<file path="src/rtl/alu_operand_sequencer.sv">
// Collects opcode, a and b over three debounced ENTER presses, pulses execute, captures f.
// Press-to-strobe is 2 + DEBOUNCE_CYCLES cycles; execute and capture follow in the next two cycles.

module alu_seq_debounce #(
   parameter int DEBOUNCE_CYCLES = 250000,
   parameter int CNT_W           = 18
) (
   input  logic clk,
   input  logic rst_n,
   input  logic btn_i,
   output logic press_o
);
   logic [1:0]       sync_q;
   logic [1:0]       fill_q;
   logic             level_q;
   logic             armed_q;
   logic             press_q;
   logic [CNT_W-1:0] cnt_q;

   assign press_o = press_q;

   // Strobes stay disarmed until a released level is seen, so a button held through reset is ignored.
   always_ff @(posedge clk or negedge rst_n) begin
      if (!rst_n) begin
         sync_q  <= 2'b00;
         fill_q  <= 2'b00;
         level_q <= 1'b0;
         armed_q <= 1'b0;
         press_q <= 1'b0;
         cnt_q   <= '0;
      end else begin
         sync_q  <= {sync_q[0], btn_i};
         fill_q  <= {fill_q[0], 1'b1};
         press_q <= 1'b0;
         if (fill_q[1] && !sync_q[1] && !level_q)
            armed_q <= 1'b1;
         if (sync_q[1] == level_q) begin
            cnt_q <= '0;
         end else if (cnt_q == CNT_W'(DEBOUNCE_CYCLES - 1)) begin
            level_q <= sync_q[1];
            cnt_q   <= '0;
            press_q <= sync_q[1] & armed_q;
         end else begin
            cnt_q <= cnt_q + 1'b1;
         end
      end
   end
endmodule

module alu_operand_sequencer #(
   parameter int DEBOUNCE_CYCLES = 250000,
   parameter int CNT_W           = 18
) (
   input  logic       clk,
   input  logic       rst_n,
   input  logic [2:0] sw,
   input  logic       btn_enter,
   input  logic       btn_clear,
   input  logic [5:0] f,
   output logic [2:0] opcode,
   output logic [2:0] a,
   output logic [2:0] b,
   output logic       execute,
   output logic [5:0] result,
   output logic       result_valid,
   output logic [2:0] state
);
   typedef enum logic [2:0] {
      S_OP   = 3'd0,
      S_A    = 3'd1,
      S_B    = 3'd2,
      S_EXEC = 3'd3,
      S_CAPT = 3'd4
   } state_t;

   state_t     state_q;
   logic [2:0] opcode_q, a_q, b_q;
   logic       execute_q;
   logic [5:0] result_q;
   logic       result_valid_q;
   logic       enter_stb;
   logic       clear_stb;

   alu_seq_debounce #(.DEBOUNCE_CYCLES(DEBOUNCE_CYCLES), .CNT_W(CNT_W)) u_enter (
      .clk(clk), .rst_n(rst_n), .btn_i(btn_enter), .press_o(enter_stb));

   alu_seq_debounce #(.DEBOUNCE_CYCLES(DEBOUNCE_CYCLES), .CNT_W(CNT_W)) u_clear (
      .clk(clk), .rst_n(rst_n), .btn_i(btn_clear), .press_o(clear_stb));

   assign opcode       = opcode_q;
   assign a            = a_q;
   assign b            = b_q;
   assign execute      = execute_q;
   assign result       = result_q;
   assign result_valid = result_valid_q;
   assign state        = state_q;

   // Clear outranks enter; execute is raised on entry to S_EXEC so it spans exactly that state.
   always_ff @(posedge clk or negedge rst_n) begin
      if (!rst_n) begin
         state_q        <= S_OP;
         opcode_q       <= 3'd0;
         a_q            <= 3'd0;
         b_q            <= 3'd0;
         execute_q      <= 1'b0;
         result_q       <= 6'd0;
         result_valid_q <= 1'b0;
      end else begin
         execute_q <= 1'b0;
         if (clear_stb) begin
            state_q        <= S_OP;
            opcode_q       <= 3'd0;
            a_q            <= 3'd0;
            b_q            <= 3'd0;
            result_q       <= 6'd0;
            result_valid_q <= 1'b0;
         end else begin
            case (state_q)
               S_OP: if (enter_stb) begin
                  opcode_q       <= sw;
                  result_valid_q <= 1'b0;
                  state_q        <= S_A;
               end
               S_A: if (enter_stb) begin
                  a_q     <= sw;
                  state_q <= S_B;
               end
               S_B: if (enter_stb) begin
                  b_q       <= sw;
                  execute_q <= 1'b1;
                  state_q   <= S_EXEC;
               end
               S_EXEC: state_q <= S_CAPT;
               S_CAPT: begin
                  result_q       <= f;
                  result_valid_q <= 1'b1;
                  state_q        <= S_OP;
               end
               default: state_q <= S_OP;
            endcase
         end
      end
   end
endmodule

</file>
<file path="config.mk">
export PLATFORM = asap7
export DESIGN_NAME = alu_operand_sequencer
export DESIGN_NICKNAME = d
export VERILOG_FILES = /design/src/rtl/alu_operand_sequencer.sv
export SDC_FILE = /design/constraint.sdc
export NUM_CORES = 1
export LEC_CHECK = 0
export BUFFER_PORTS_ARGS = -buffer_cell BUFx2_ASAP7_75t_R
export CORE_UTILIZATION = 45
export CORNER = TC
export DETAILED_ROUTE_END_ITERATION = 8
export PLACE_DENSITY = 0.73
export SYNTH_ARGS = -nofsm -noshare
export SYNTH_HDL_FRONTEND = slang
export SYNTH_SLANG_ARGS = --single-unit
</file>
<file path="constraint.sdc">
# times in ps, capacitances in fF
create_clock -name clk -period 290 [get_ports clk]
set_clock_uncertainty 5 [all_clocks]
set_input_delay 14.5 -clock clk [delete_from_list [all_inputs] [get_ports clk]]
set_output_delay 14.5 -clock clk [all_outputs]
set_load 1 [all_outputs]
</file>
==> impl_results.md, run 1 <==
- Worst reg2reg path depth: 4
- Worst r2r src: u_enter.cnt_q[0]
- H-tree Lvls: 3
- GRT Residual Overflow: 0
- CP Launch Type: register
- DRC: 0
- Worst EP arrival: around 320 ps
- Most frequent cells in the layout: BUFx2, TIEHIx1, DFFASRHQNx1
- CP cell instances: OR5x1 > OR4x1 > OAI21x1 > AND4x1
- Core Rows: 38
- Adder-cell share of the synthesized area: 0
- Most common cell after layout, fill and taps aside: BUFx2
- FF+latch count, synth: between 60 and 70
- # port buffers: 32
- Max-slew violation total from the final report: 0
- Leakage power: 44.1 nW
- Clock share of power: 0.470
- Part of the Yosys area used for sequential elements: 0.533
- CP Capture Point: u_enter.cnt_q[14]
- CTS Buf Count: 9
- # setup viols final: 0
- Post-Syn Instances: between 300 and 400
- Minimum clock period: between 200 and 300 ps
- Critical Path Fanout Max: 8
- Routed vias: 3416
- Top cells by area in the synthesized netlist: DFFASRHQNx1, AND3x1, INVx1, NAND2x1, OR3x1
- PD cells: 6220 mW/mm2
- Simple-Gate Fraction of Synth Area: 0.265
- Number of diodes: 0
- Detailed Place HPWL: 581 um
- Switching power: ~0.00012 W
- Post-synth cell types: 31
- Worst skew pair latency: 64 ps
- Top-area cell type share of the netlist area: 0.533
- Wire length per cell: about 1.5 um
- Max_slew headroom: 0.641
- Die extent in y: 12.4 um
- Ports: 33
- Cell Area, Synth: roughly 48 um2
- Overall routing resource usage: 0.0710
- Status: finished clean
- R2r setup slk: 7 ps
- Gate power share: 0.095
- Post-CTS Resized: 0
- DR pass1 iterations: 3
- Core area: about 110 um2
- Largest family of logic cells by synthesized area: simple AND/OR/NAND/NOR gates
- Setup Fix Bufs, Post-CTS: 0
- Total negative setup slack: 0 ps
- Slowest cell delay on critical path: approximately 73 ps
- Slowest CP cell: DFFASRHQNx1
- Overall die area: around 150 um2
- Critical Path RT: 331 ps
- Reg2reg end: u_enter.cnt_q[14]
- Layout cell share with drive strength beyond 1: 0.321
- Layout area overhead: 25.9%
- Placer Congestion: 0.578
- Die Width: 12.4 um
- Fmax: around 3.5 GHz
- Vias per cell: between 6 and 7
- Design Power: 0.000379 W
- Crit path launch: u_enter.cnt_q[0]
- Initial DRC count: 100
- Synth Area per Inst: ~0.16 um2
- Num Clock Sinks: between 60 and 70
- Post-synthesis xor/xnor area fraction: 0.0298
- Final period util: 0.975
- Clock Tree Buf Depth: 2
- Share of power burned in registers: 0.436
- Fin util: 0.576
- Critical path class: register to register
- CP endpoint kind: register
- CTS Root Cell: BUFx2
- Compound-Gate Fraction of Synth Area: 0.109
- Clock-pin transition on the worst setup and hold timing paths: 34 ps
- TritonCTS clock tree: built
- Largest net degree at the start of global routing: 44
- Worst Tran Pin Value: about 110 ps
- DRT Wirelength: 837 um
- Final hold violations: 0
- MaxCap Viol Count: 0
- Synth Warn #: 1
- Unrepaired setup endpoints after global routing: false
- Post-synth top area cell: DFFASRHQNx1
- Remaining antenna violation count: 0
- Vias in the first global route: 3197
- NumNets Final: slightly below 500
- Internal power: ~0.00026 W
- Worst hold-check path type: input port to register
- Worst VDD drop: around 3200 uV
- First-pass GRT wire length: between 1000 and 1500 um
- Hold WS: between 6 and 7 ps
- Initial Utilization: 0.457
- Switch share: 0.316
- Post-CTS Hold Buffers: 36
==> cells by family (layout without fill, tap and decap cells) <==
family	count (synthesis)	count (layout)
buffers and inverters	58	151
and+or+nand+nor	134	134
DFF	68	68
other	1	69
xor gates and xnor gates	9	9
AOI/OAI and AO/OA	42	42
==> stage by stage <==
stage / setup slack (ps) / area [um2] / std cells
floorplan: 6.39 / 51.4 / 380
global placement: 15.8 / 56.8 / 497
detailed placement: 10.3 / 56.8 / 497
CTS: 8.17 / 61.0 / 549
global route: 0.572 / 61.0 / 549
finish: 7.12 / 61.0 / 549
==> power by group through the flow <==
stage          Combinational (W)  Sequential (W)  Clock (W)
6_report               0.0000359        0.000165   0.000178
3_5_place_dp           0.0000287        0.000171          0
5_1_grt                0.0000382        0.000165   0.000190
3_3_place_gp           0.0000285        0.000171          0
4_1_cts                0.0000355        0.000165   0.000181
2_1_floorplan          0.0000149        0.000172          0
==> Yosys cell counts (all sizes together) <==
library cell,number
AND5,2
NOR2,8
OA31,2
NAND3,2
AND2,12
OR2,7
AND4,14
XNOR2,3
INV,47
BUF,11
AO21,7
OR4,16
DFFASRHQN,68
AO22,6
TIEHI,1
OR3,20
OA211,10
OAI21,9
NAND2,21
AO31,3
XOR2,6
NOR3,4
OR5,4
AND3,24
AOI21,2
OA21,3
==> how the worst min path moves through the flow <==
stage,start,to,slack [ps],cells past startpoint
floorplan,rst_n,a[0],-12,0
global placement,btn_enter,u_enter.sync_q[0],15,1
detailed placement,btn_enter,u_enter.sync_q[0],15,1
CTS,btn_enter,u_enter.sync_q[0],3,5
global route,btn_enter,u_enter.sync_q[0],0.8,5
finish,btn_enter,u_enter.sync_q[0],7,5
==> layout make-up <==
type                    instances  area (um2)
flip-flops and latches         68        25.8
clock buffers                  14        1.39
inverters                      47        2.06
tie cells                      69        3.02
fillers                       538        44.9
clock inverters                 2       0.175
multi-input cells             185        19.6
well taps                      76        2.22
repair buffers                 88        6.77
==> state kept, by name, indices dropped and copies added, names as in the netlist, 2 cells and up <==
signal	cells
a	3
u_clear.cnt_q	18
result	6
u_enter.sync_q	2
state	3
u_clear.fill_q	2
u_clear.sync_q	2
u_enter.cnt_q	18
opcode	3
b	3
==> worst max-delay path: cells and delay by family (launching register included) <==
family	cells	cell delay, ps
flip-flops	1	73
AO/OA/AOI/OAI	1	24
AND/OR/NAND/NOR	3	162
==> metal layers <==
| layer | vias to the layer above | GRT usage | routed length, um |
|---|---|---|---|
| M3 | 186 | 0.144 | 422 |
| M7 | - | 0 | 0 |
| M2 | 1896 | 0.159 | 313 |
| M4 | 20 | 0.0150 | 75 |
| M6 | 0 | 0 | 0 |
| M1 | 1314 | - | - |
| M5 | 0 | 0.0310 | 26 |
Power figures use the tool's default switching activity.
==> inputs of run 2 (changes only) <==
PLACE_DENSITY = 0.68   (was 0.73)
SKIP_CTS_REPAIR_TIMING = 1   (was unset)
SLEW_MARGIN = 20   (was unset)
==> impl_results.md, run 2 (synthesis results as in run 1) <==
- Switch share: 0.305 (-0.0104)
- NumNets Final: 484 (+0.62%)
- Overall routing resource usage: 0.0669 (-0.00404)
- Critical Path RT: 330 ps (about the same)
- Busiest grt layer: M2
- GRT Residual Overflow: 0 (unchanged)
- Routed vias: 3381 (-1.0%)
- Leakage power: 44.8 nW (+1.6%)
- Clock-pin transition on the worst setup and hold timing paths: 32 ps (-2 ps)
- Placer Congestion: 0.566 (-2.1%)
- DR pass1 iterations: 3 (unchanged)
- DRC: 0 (unchanged)
- Die extent in y: 12.4 um (unchanged)
- Worst r2r src: u_enter.cnt_q[3]
- Final period util: 0.971 (-0.00494)
- First-pass GRT wire length: 1340 um (-5.7%)
- Core area: 106 um2 (unchanged)
- Worst VDD drop: 2540 uV (-20%)
- Status: finished clean
- Internal power: 0.000267 W (+3.0%)
- Initial Utilization: 0.457 (unchanged)
- Critical path class: register to register
- Vias per cell: 6.13 (-1.6%)
- Worst hold-check path type: input port to register
- TritonCTS clock tree: built
- M4 Track Usage GR: 0.0195 (+0.00447)
- Critical Path Fanout Max: 4 (-4)
- Share of power burned in registers: 0.430 (-0.006)
- Layout cell share with drive strength beyond 1: 0.328 (+0.00638)
- Detailed Place HPWL: 589 um (+1.4%)
- Minimum clock period: 281 ps (-1.43 ps)
- Remaining antenna violation count: 0 (unchanged)
- Hold Startpoint: btn_clear
- Most common cell after layout, fill and taps aside: BUFx2
- Unrepaired setup endpoints after global routing: false
- # port buffers: 32 (unchanged)
- Ports: 33 (unchanged)
- Clock share of power: 0.476 (+0.006)
- Fin util: 0.579 (+0.00331)
- Largest net degree at the start of global routing: 42 (-4.5%)
- Final hold violations: 0 (unchanged)
- Total negative setup slack: 0 ps (unchanged)
- Overall die area: 153 um2 (unchanged)
- Worst skew pair latency: 63 ps (about the same)
- Clock Tree Buf Depth: 2 (unchanged)
- Worst reg2reg path depth: 5 (+1)
- Switching power: 0.000117 W (-1.9%)
- Max_slew headroom: 0.609 (-0.0324)
- Worst Tran Pin Value: 125 ps (+10.4 ps)
- H-tree Lvls: 3 (unchanged)
- CTS Root Cell: BUFx2
- DRT Wirelength: 821 um (-1.9%)
- Max-slew violation total from the final report: 0 (unchanged)
- Worst EP arrival: 322 ps (-2 ps)
- Layout area overhead: 26.7%
- CP endpoint kind: register
- Die Width: 12.4 um (unchanged)
- Core Rows: 38 (unchanged)
- M3 Use GR: 0.126 (-0.0186)
- Hold Path Sink: u_clear.sync_q[0]
- Num Clock Sinks: 68 (unchanged)
- M2 Use GR: 0.159 (+0.000197)
- Reg2reg end: u_enter.cnt_q[10]
- Wire length per cell: 1.49 um (-2.4%)
- Gate power share: 0.094 (about the same)
- Fmax: 3.55 GHz (+0.51%)
- Fill count: 554 (+3.0%)
- R2r setup slk: 9 ps (about the same)
- Hold Path Depth: 5 (unchanged)
- Initial DRC count: 86 (-14%)
- CTS Buf Count: 9 (unchanged)
- MaxCap Viol Count: 0 (unchanged)
- Most frequent cells in the layout: BUFx2, TIEHIx1, DFFASRHQNx1
- Vias in the first global route: 2960 (-7.4%)
- # setup viols final: 0 (unchanged)
- Number of diodes: 0 (unchanged)
- CP Launch Type: register
- PD cells: 6270 mW/mm2 (+0.89%)
[run 2: worst max path at each step]
stage | depth (start not counted) | slack, ps | end | startpoint
floorplan | 6 | 6 | u_enter.cnt_q[14] | u_enter.cnt_q[0]
global placement | 4 | 12 | u_enter.cnt_q[14] | u_enter.cnt_q[2]
detailed placement | 4 | 4 | u_enter.cnt_q[16] | u_enter.cnt_q[2]
CTS | 4 | 0.002 | u_enter.cnt_q[16] | u_enter.cnt_q[2]
global route | 5 | 2 | u_enter.cnt_q[10] | u_enter.cnt_q[3]
finish | 5 | 9 | u_enter.cnt_q[10] | u_enter.cnt_q[3]
[run 2: layout make-up]
class                           instances  area, um2  share of cell area
Multi-Input combinational cell        185       19.6               0.319
Tie cell                               69       3.02              0.0492
Inverter                               47       2.06              0.0335
Clock buffer                           14       1.49              0.0243
Sequential cell                        68       25.8               0.420
Timing Repair Buffer                   91       7.01               0.114
Clock inverter                          2      0.160             0.00262
Tap cell                               76       2.22              0.0361
[run 2: power groups by stage]
stage	clock [W]	combinational, W	sequential [W]
6_report	0.000183	0.0000361	0.000165
3_5_place_dp	0	0.0000285	0.000171
3_3_place_gp	0	0.0000283	0.000171
2_1_floorplan	0	0.0000149	0.000172
4_1_cts	0.000187	0.0000285	0.000165
5_1_grt	0.000196	0.0000385	0.000165
[run 2: critical path, cell delays in order, from the launching register on]
cell and delay [ps]:
DFFASRHQNx1 72, OR5x1 61, BUFx3 27, OR4x1 47, XNOR2x2 33, AND2x2 19
[run 2: through the flow]
step                power [W]  hold slack [ps]  cells  setup WS [ps]  cell area (um2)
floorplan            0.000187            -11.7    380           6.39             51.4
global placement     0.000199             15.1    498           12.1             56.9
detailed placement   0.000200             15.1    498           3.70             56.9
CTS                  0.000380            -61.1    514        0.00178             58.5
global route         0.000400             2.13    552           2.13             61.3
finish               0.000384             9.17    552           8.55             61.3
[run 2: layer usage]
layer	part of all wire	up-vias	wire length, um
M6	0	0	0
M5	0.023	0	19
M3	0.47	180	388
M4	0.10	23	82
M2	0.40	1858	330
M7	0	-	0
M1	-	1320	-
==> inputs of run 3 (changes only) <==
BUFFER_PORTS_ARGS = unset   (was -buffer_cell BUFx2_ASAP7_75t_R)
DONT_BUFFER_PORTS = 1   (was unset)
PLACE_DENSITY = 0.65   (was 0.68)
==> impl_results.md, run 3 (synthesis results as in run 1) <==
- Remaining antenna violation count: 0 (unchanged)
- Switching power: 0.000120 W (+2.2%)
- Vias in the first global route: 2894 (-2.2%)
- CTS Buf Count: 9 (unchanged)
- DRC: 0 (unchanged)
- Gate power share: 0.100 (+0.006)
- Routed vias: 3293 (-2.6%)
- GRT Residual Overflow: 0 (unchanged)
- Hold Path Sink: b[2]
- Worst Tran Pin Value: 133 ps (+7.80 ps)
- CP cell instances: OR5x1 > BUFx3 > OR3x1 > OAI21x1 > AND4x2
- # port buffers: 0 (-100%)
- PD cells: 6030 mW/mm2 (-3.9%)
- Critical Path RT: 330 ps (about the same)
- WL M2: 334 um (+1.2%)
- # setup viols final: 0 (unchanged)
- Final period util: 0.982 (+0.0112)
- Core Rows: 38 (unchanged)
- Final hold violations: 0 (unchanged)
- Worst hold-check path type: input port to register
- Fmax: 3.51 GHz (-1.1%)
- H-tree Lvls: 3 (unchanged)
- Unrepaired setup endpoints after global routing: false
- Core area: 106 um2 (unchanged)
- Worst VDD drop: 3040 uV (+19%)
- Overall die area: 153 um2 (unchanged)
- Worst r2r src: u_enter.cnt_q[2]
- First-pass GRT wire length: 1340 um (-0.45%)
- Detailed Place HPWL: 565 um (-4.1%)
- Leakage power: 41.4 nW (-7.6%)
- Num Clock Sinks: 68 (unchanged)
- Largest net degree at the start of global routing: 69 (+64%)
- Critical path class: register to register
- Clock share of power: 0.439 (-0.037)
- MaxCap Viol Count: 0 (unchanged)
- Reg2reg end: u_enter.cnt_q[15]
- R2r setup slk: 5 ps (-3 ps)
- Die extent in y: 12.4 um (unchanged)
- Number of diodes: 0 (unchanged)
- Hold Startpoint: sw[2]
- Worst reg2reg path depth: 5 (unchanged)
- Layout area overhead: 22.8%
- Overall routing resource usage: 0.0672 (+0.000254)
- Wire length per cell: 1.59 um (+7.1%)
- Minimum clock period: 285 ps (+3.25 ps)
- Most frequent cells in the layout: TIEHIx1, DFFASRHQNx1, BUFx2
- Total negative setup slack: 0 ps (unchanged)
- Worst EP arrival: 324 ps (+3 ps)
- Clock-pin transition on the worst setup and hold timing paths: 34 ps (about the same)
- NumNets Final: 462 (-4.5%)
- DR pass1 iterations: 3 (unchanged)
- Slowest CP cell: DFFASRHQNx1
- Die Width: 12.4 um (unchanged)
- Slowest cell delay on critical path: 77 ps (+5 ps)
- Initial DRC count: 47 (-45%)
- Share of power burned in registers: 0.461 (+0.031)
- Most common cell after layout, fill and taps aside: TIEHIx1
- Max_slew headroom: 0.585 (-0.0244)
- Max-slew violation total from the final report: 0 (unchanged)
- Clock Tree Buf Depth: 2 (unchanged)
- Initial Utilization: 0.457 (unchanged)
- Ports: 33 (unchanged)
- DR WL M3: 423 um (+9.0%)
- M4 wire length: 70 um (-15%)
- DRT Wirelength: 844 um (+2.8%)
- Worst skew pair latency: 63 ps (about the same)
- CTS Root Cell: BUFx2
- Internal power: 0.000238 W (-11%)
- Status: finished clean
- Placer Congestion: 0.533 (-5.8%)
- Switch share: 0.335 (+0.0295)
- Layout cell share with drive strength beyond 1: 0.293 (-0.0348)
- Design Power: 0.000358 W (-6.8%)
- Vias per cell: 6.21 (+1.4%)
- Critical Path Fanout Max: 7 (+3)
- Hold Path Depth: 4 (-1)
- CP endpoint kind: register
- TritonCTS clock tree: built
- CP Launch Type: register
==> run 3: cell count changes in the layout (fill, tap and decap cells not counted) <==
| cell | change |
|---|---|
| BUFx2 | -18 |
| BUFx3 | -3 |
| BUFx10 | -1 |
| BUFx6f | -1 |
| INVx3 | +1 |
| INVx4 | -1 |
| INVx5 | +1 |
| OR4x1 | +1 |
| OR4x2 | -1 |
==> run 3: routing by layer <==
metal  part of all wire  vias up  track usage
M7                    0        -            0
M6                    0        0            0
M5                0.019        0       0.0231
M4                0.083       16       0.0232
M3                 0.50      140        0.135
M2                 0.40     1861        0.149
M1                    -     1276            -
==> run 3: cell type report <==
class,count,area [um2]
fillers,539,46.4
flip-flops and latches,68,25.8
multi-input cells,185,19.6
repair buffers,69,5.50
tie cells,69,3.02
well taps,76,2.22
inverters,47,2.06
clock buffers,13,1.08
clock inverters,3,0.248
==> run 3: through the flow <==
stage | util | hold WS [ps] | instance area [um2] | setup WS [ps] | instances
final | 0.562 | 8.52 | 59.5 | 5.30 | 530
after global routing | 0.562 | 1.54 | 59.5 | 0.423 | 530
after CTS | 0.525 | -86.8 | 55.5 | 8.21 | 479
after detailed placement | 0.512 | -10.4 | 54.2 | 11.4 | 463
after global placement | 0.512 | -10.4 | 54.2 | 16.1 | 463
after floorplan | - | -11.7 | 51.4 | 6.39 | 380
==> run 3: power by group through the flow <==
stage               combinational [W]  sequential (W)  clock, W
detailed placement          0.0000196        0.000171         0
CTS                         0.0000196        0.000165  0.000161
global placement            0.0000194        0.000171         0
finish                      0.0000359        0.000165  0.000157
floorplan                   0.0000149        0.000172         0
global route                0.0000382        0.000165  0.000169
==> run 3: critical path: cells and delay by family, from the launching register on <==
| family | cells | cell delay [ps] |
|---|---|---|
| buf+inv | 1 | 28 |
| simple gates | 3 | 137 |
| flops | 1 | 77 |
| compound gates | 1 | 19 |
==> run 3: worst max path at each step <==
stage / startpoint / to / slack, ps / depth (start not counted)
after detailed placement: u_enter.cnt_q[2] / u_enter.cnt_q[15] / 11 / 5
after global routing: u_enter.cnt_q[2] / u_enter.cnt_q[15] / 0.4 / 5
final: u_enter.cnt_q[2] / u_enter.cnt_q[15] / 5 / 5
after floorplan: u_enter.cnt_q[0] / u_enter.cnt_q[14] / 6 / 6
after global placement: u_enter.cnt_q[2] / u_enter.cnt_q[15] / 16 / 5
after CTS: u_enter.cnt_q[2] / u_enter.cnt_q[15] / 8 / 5
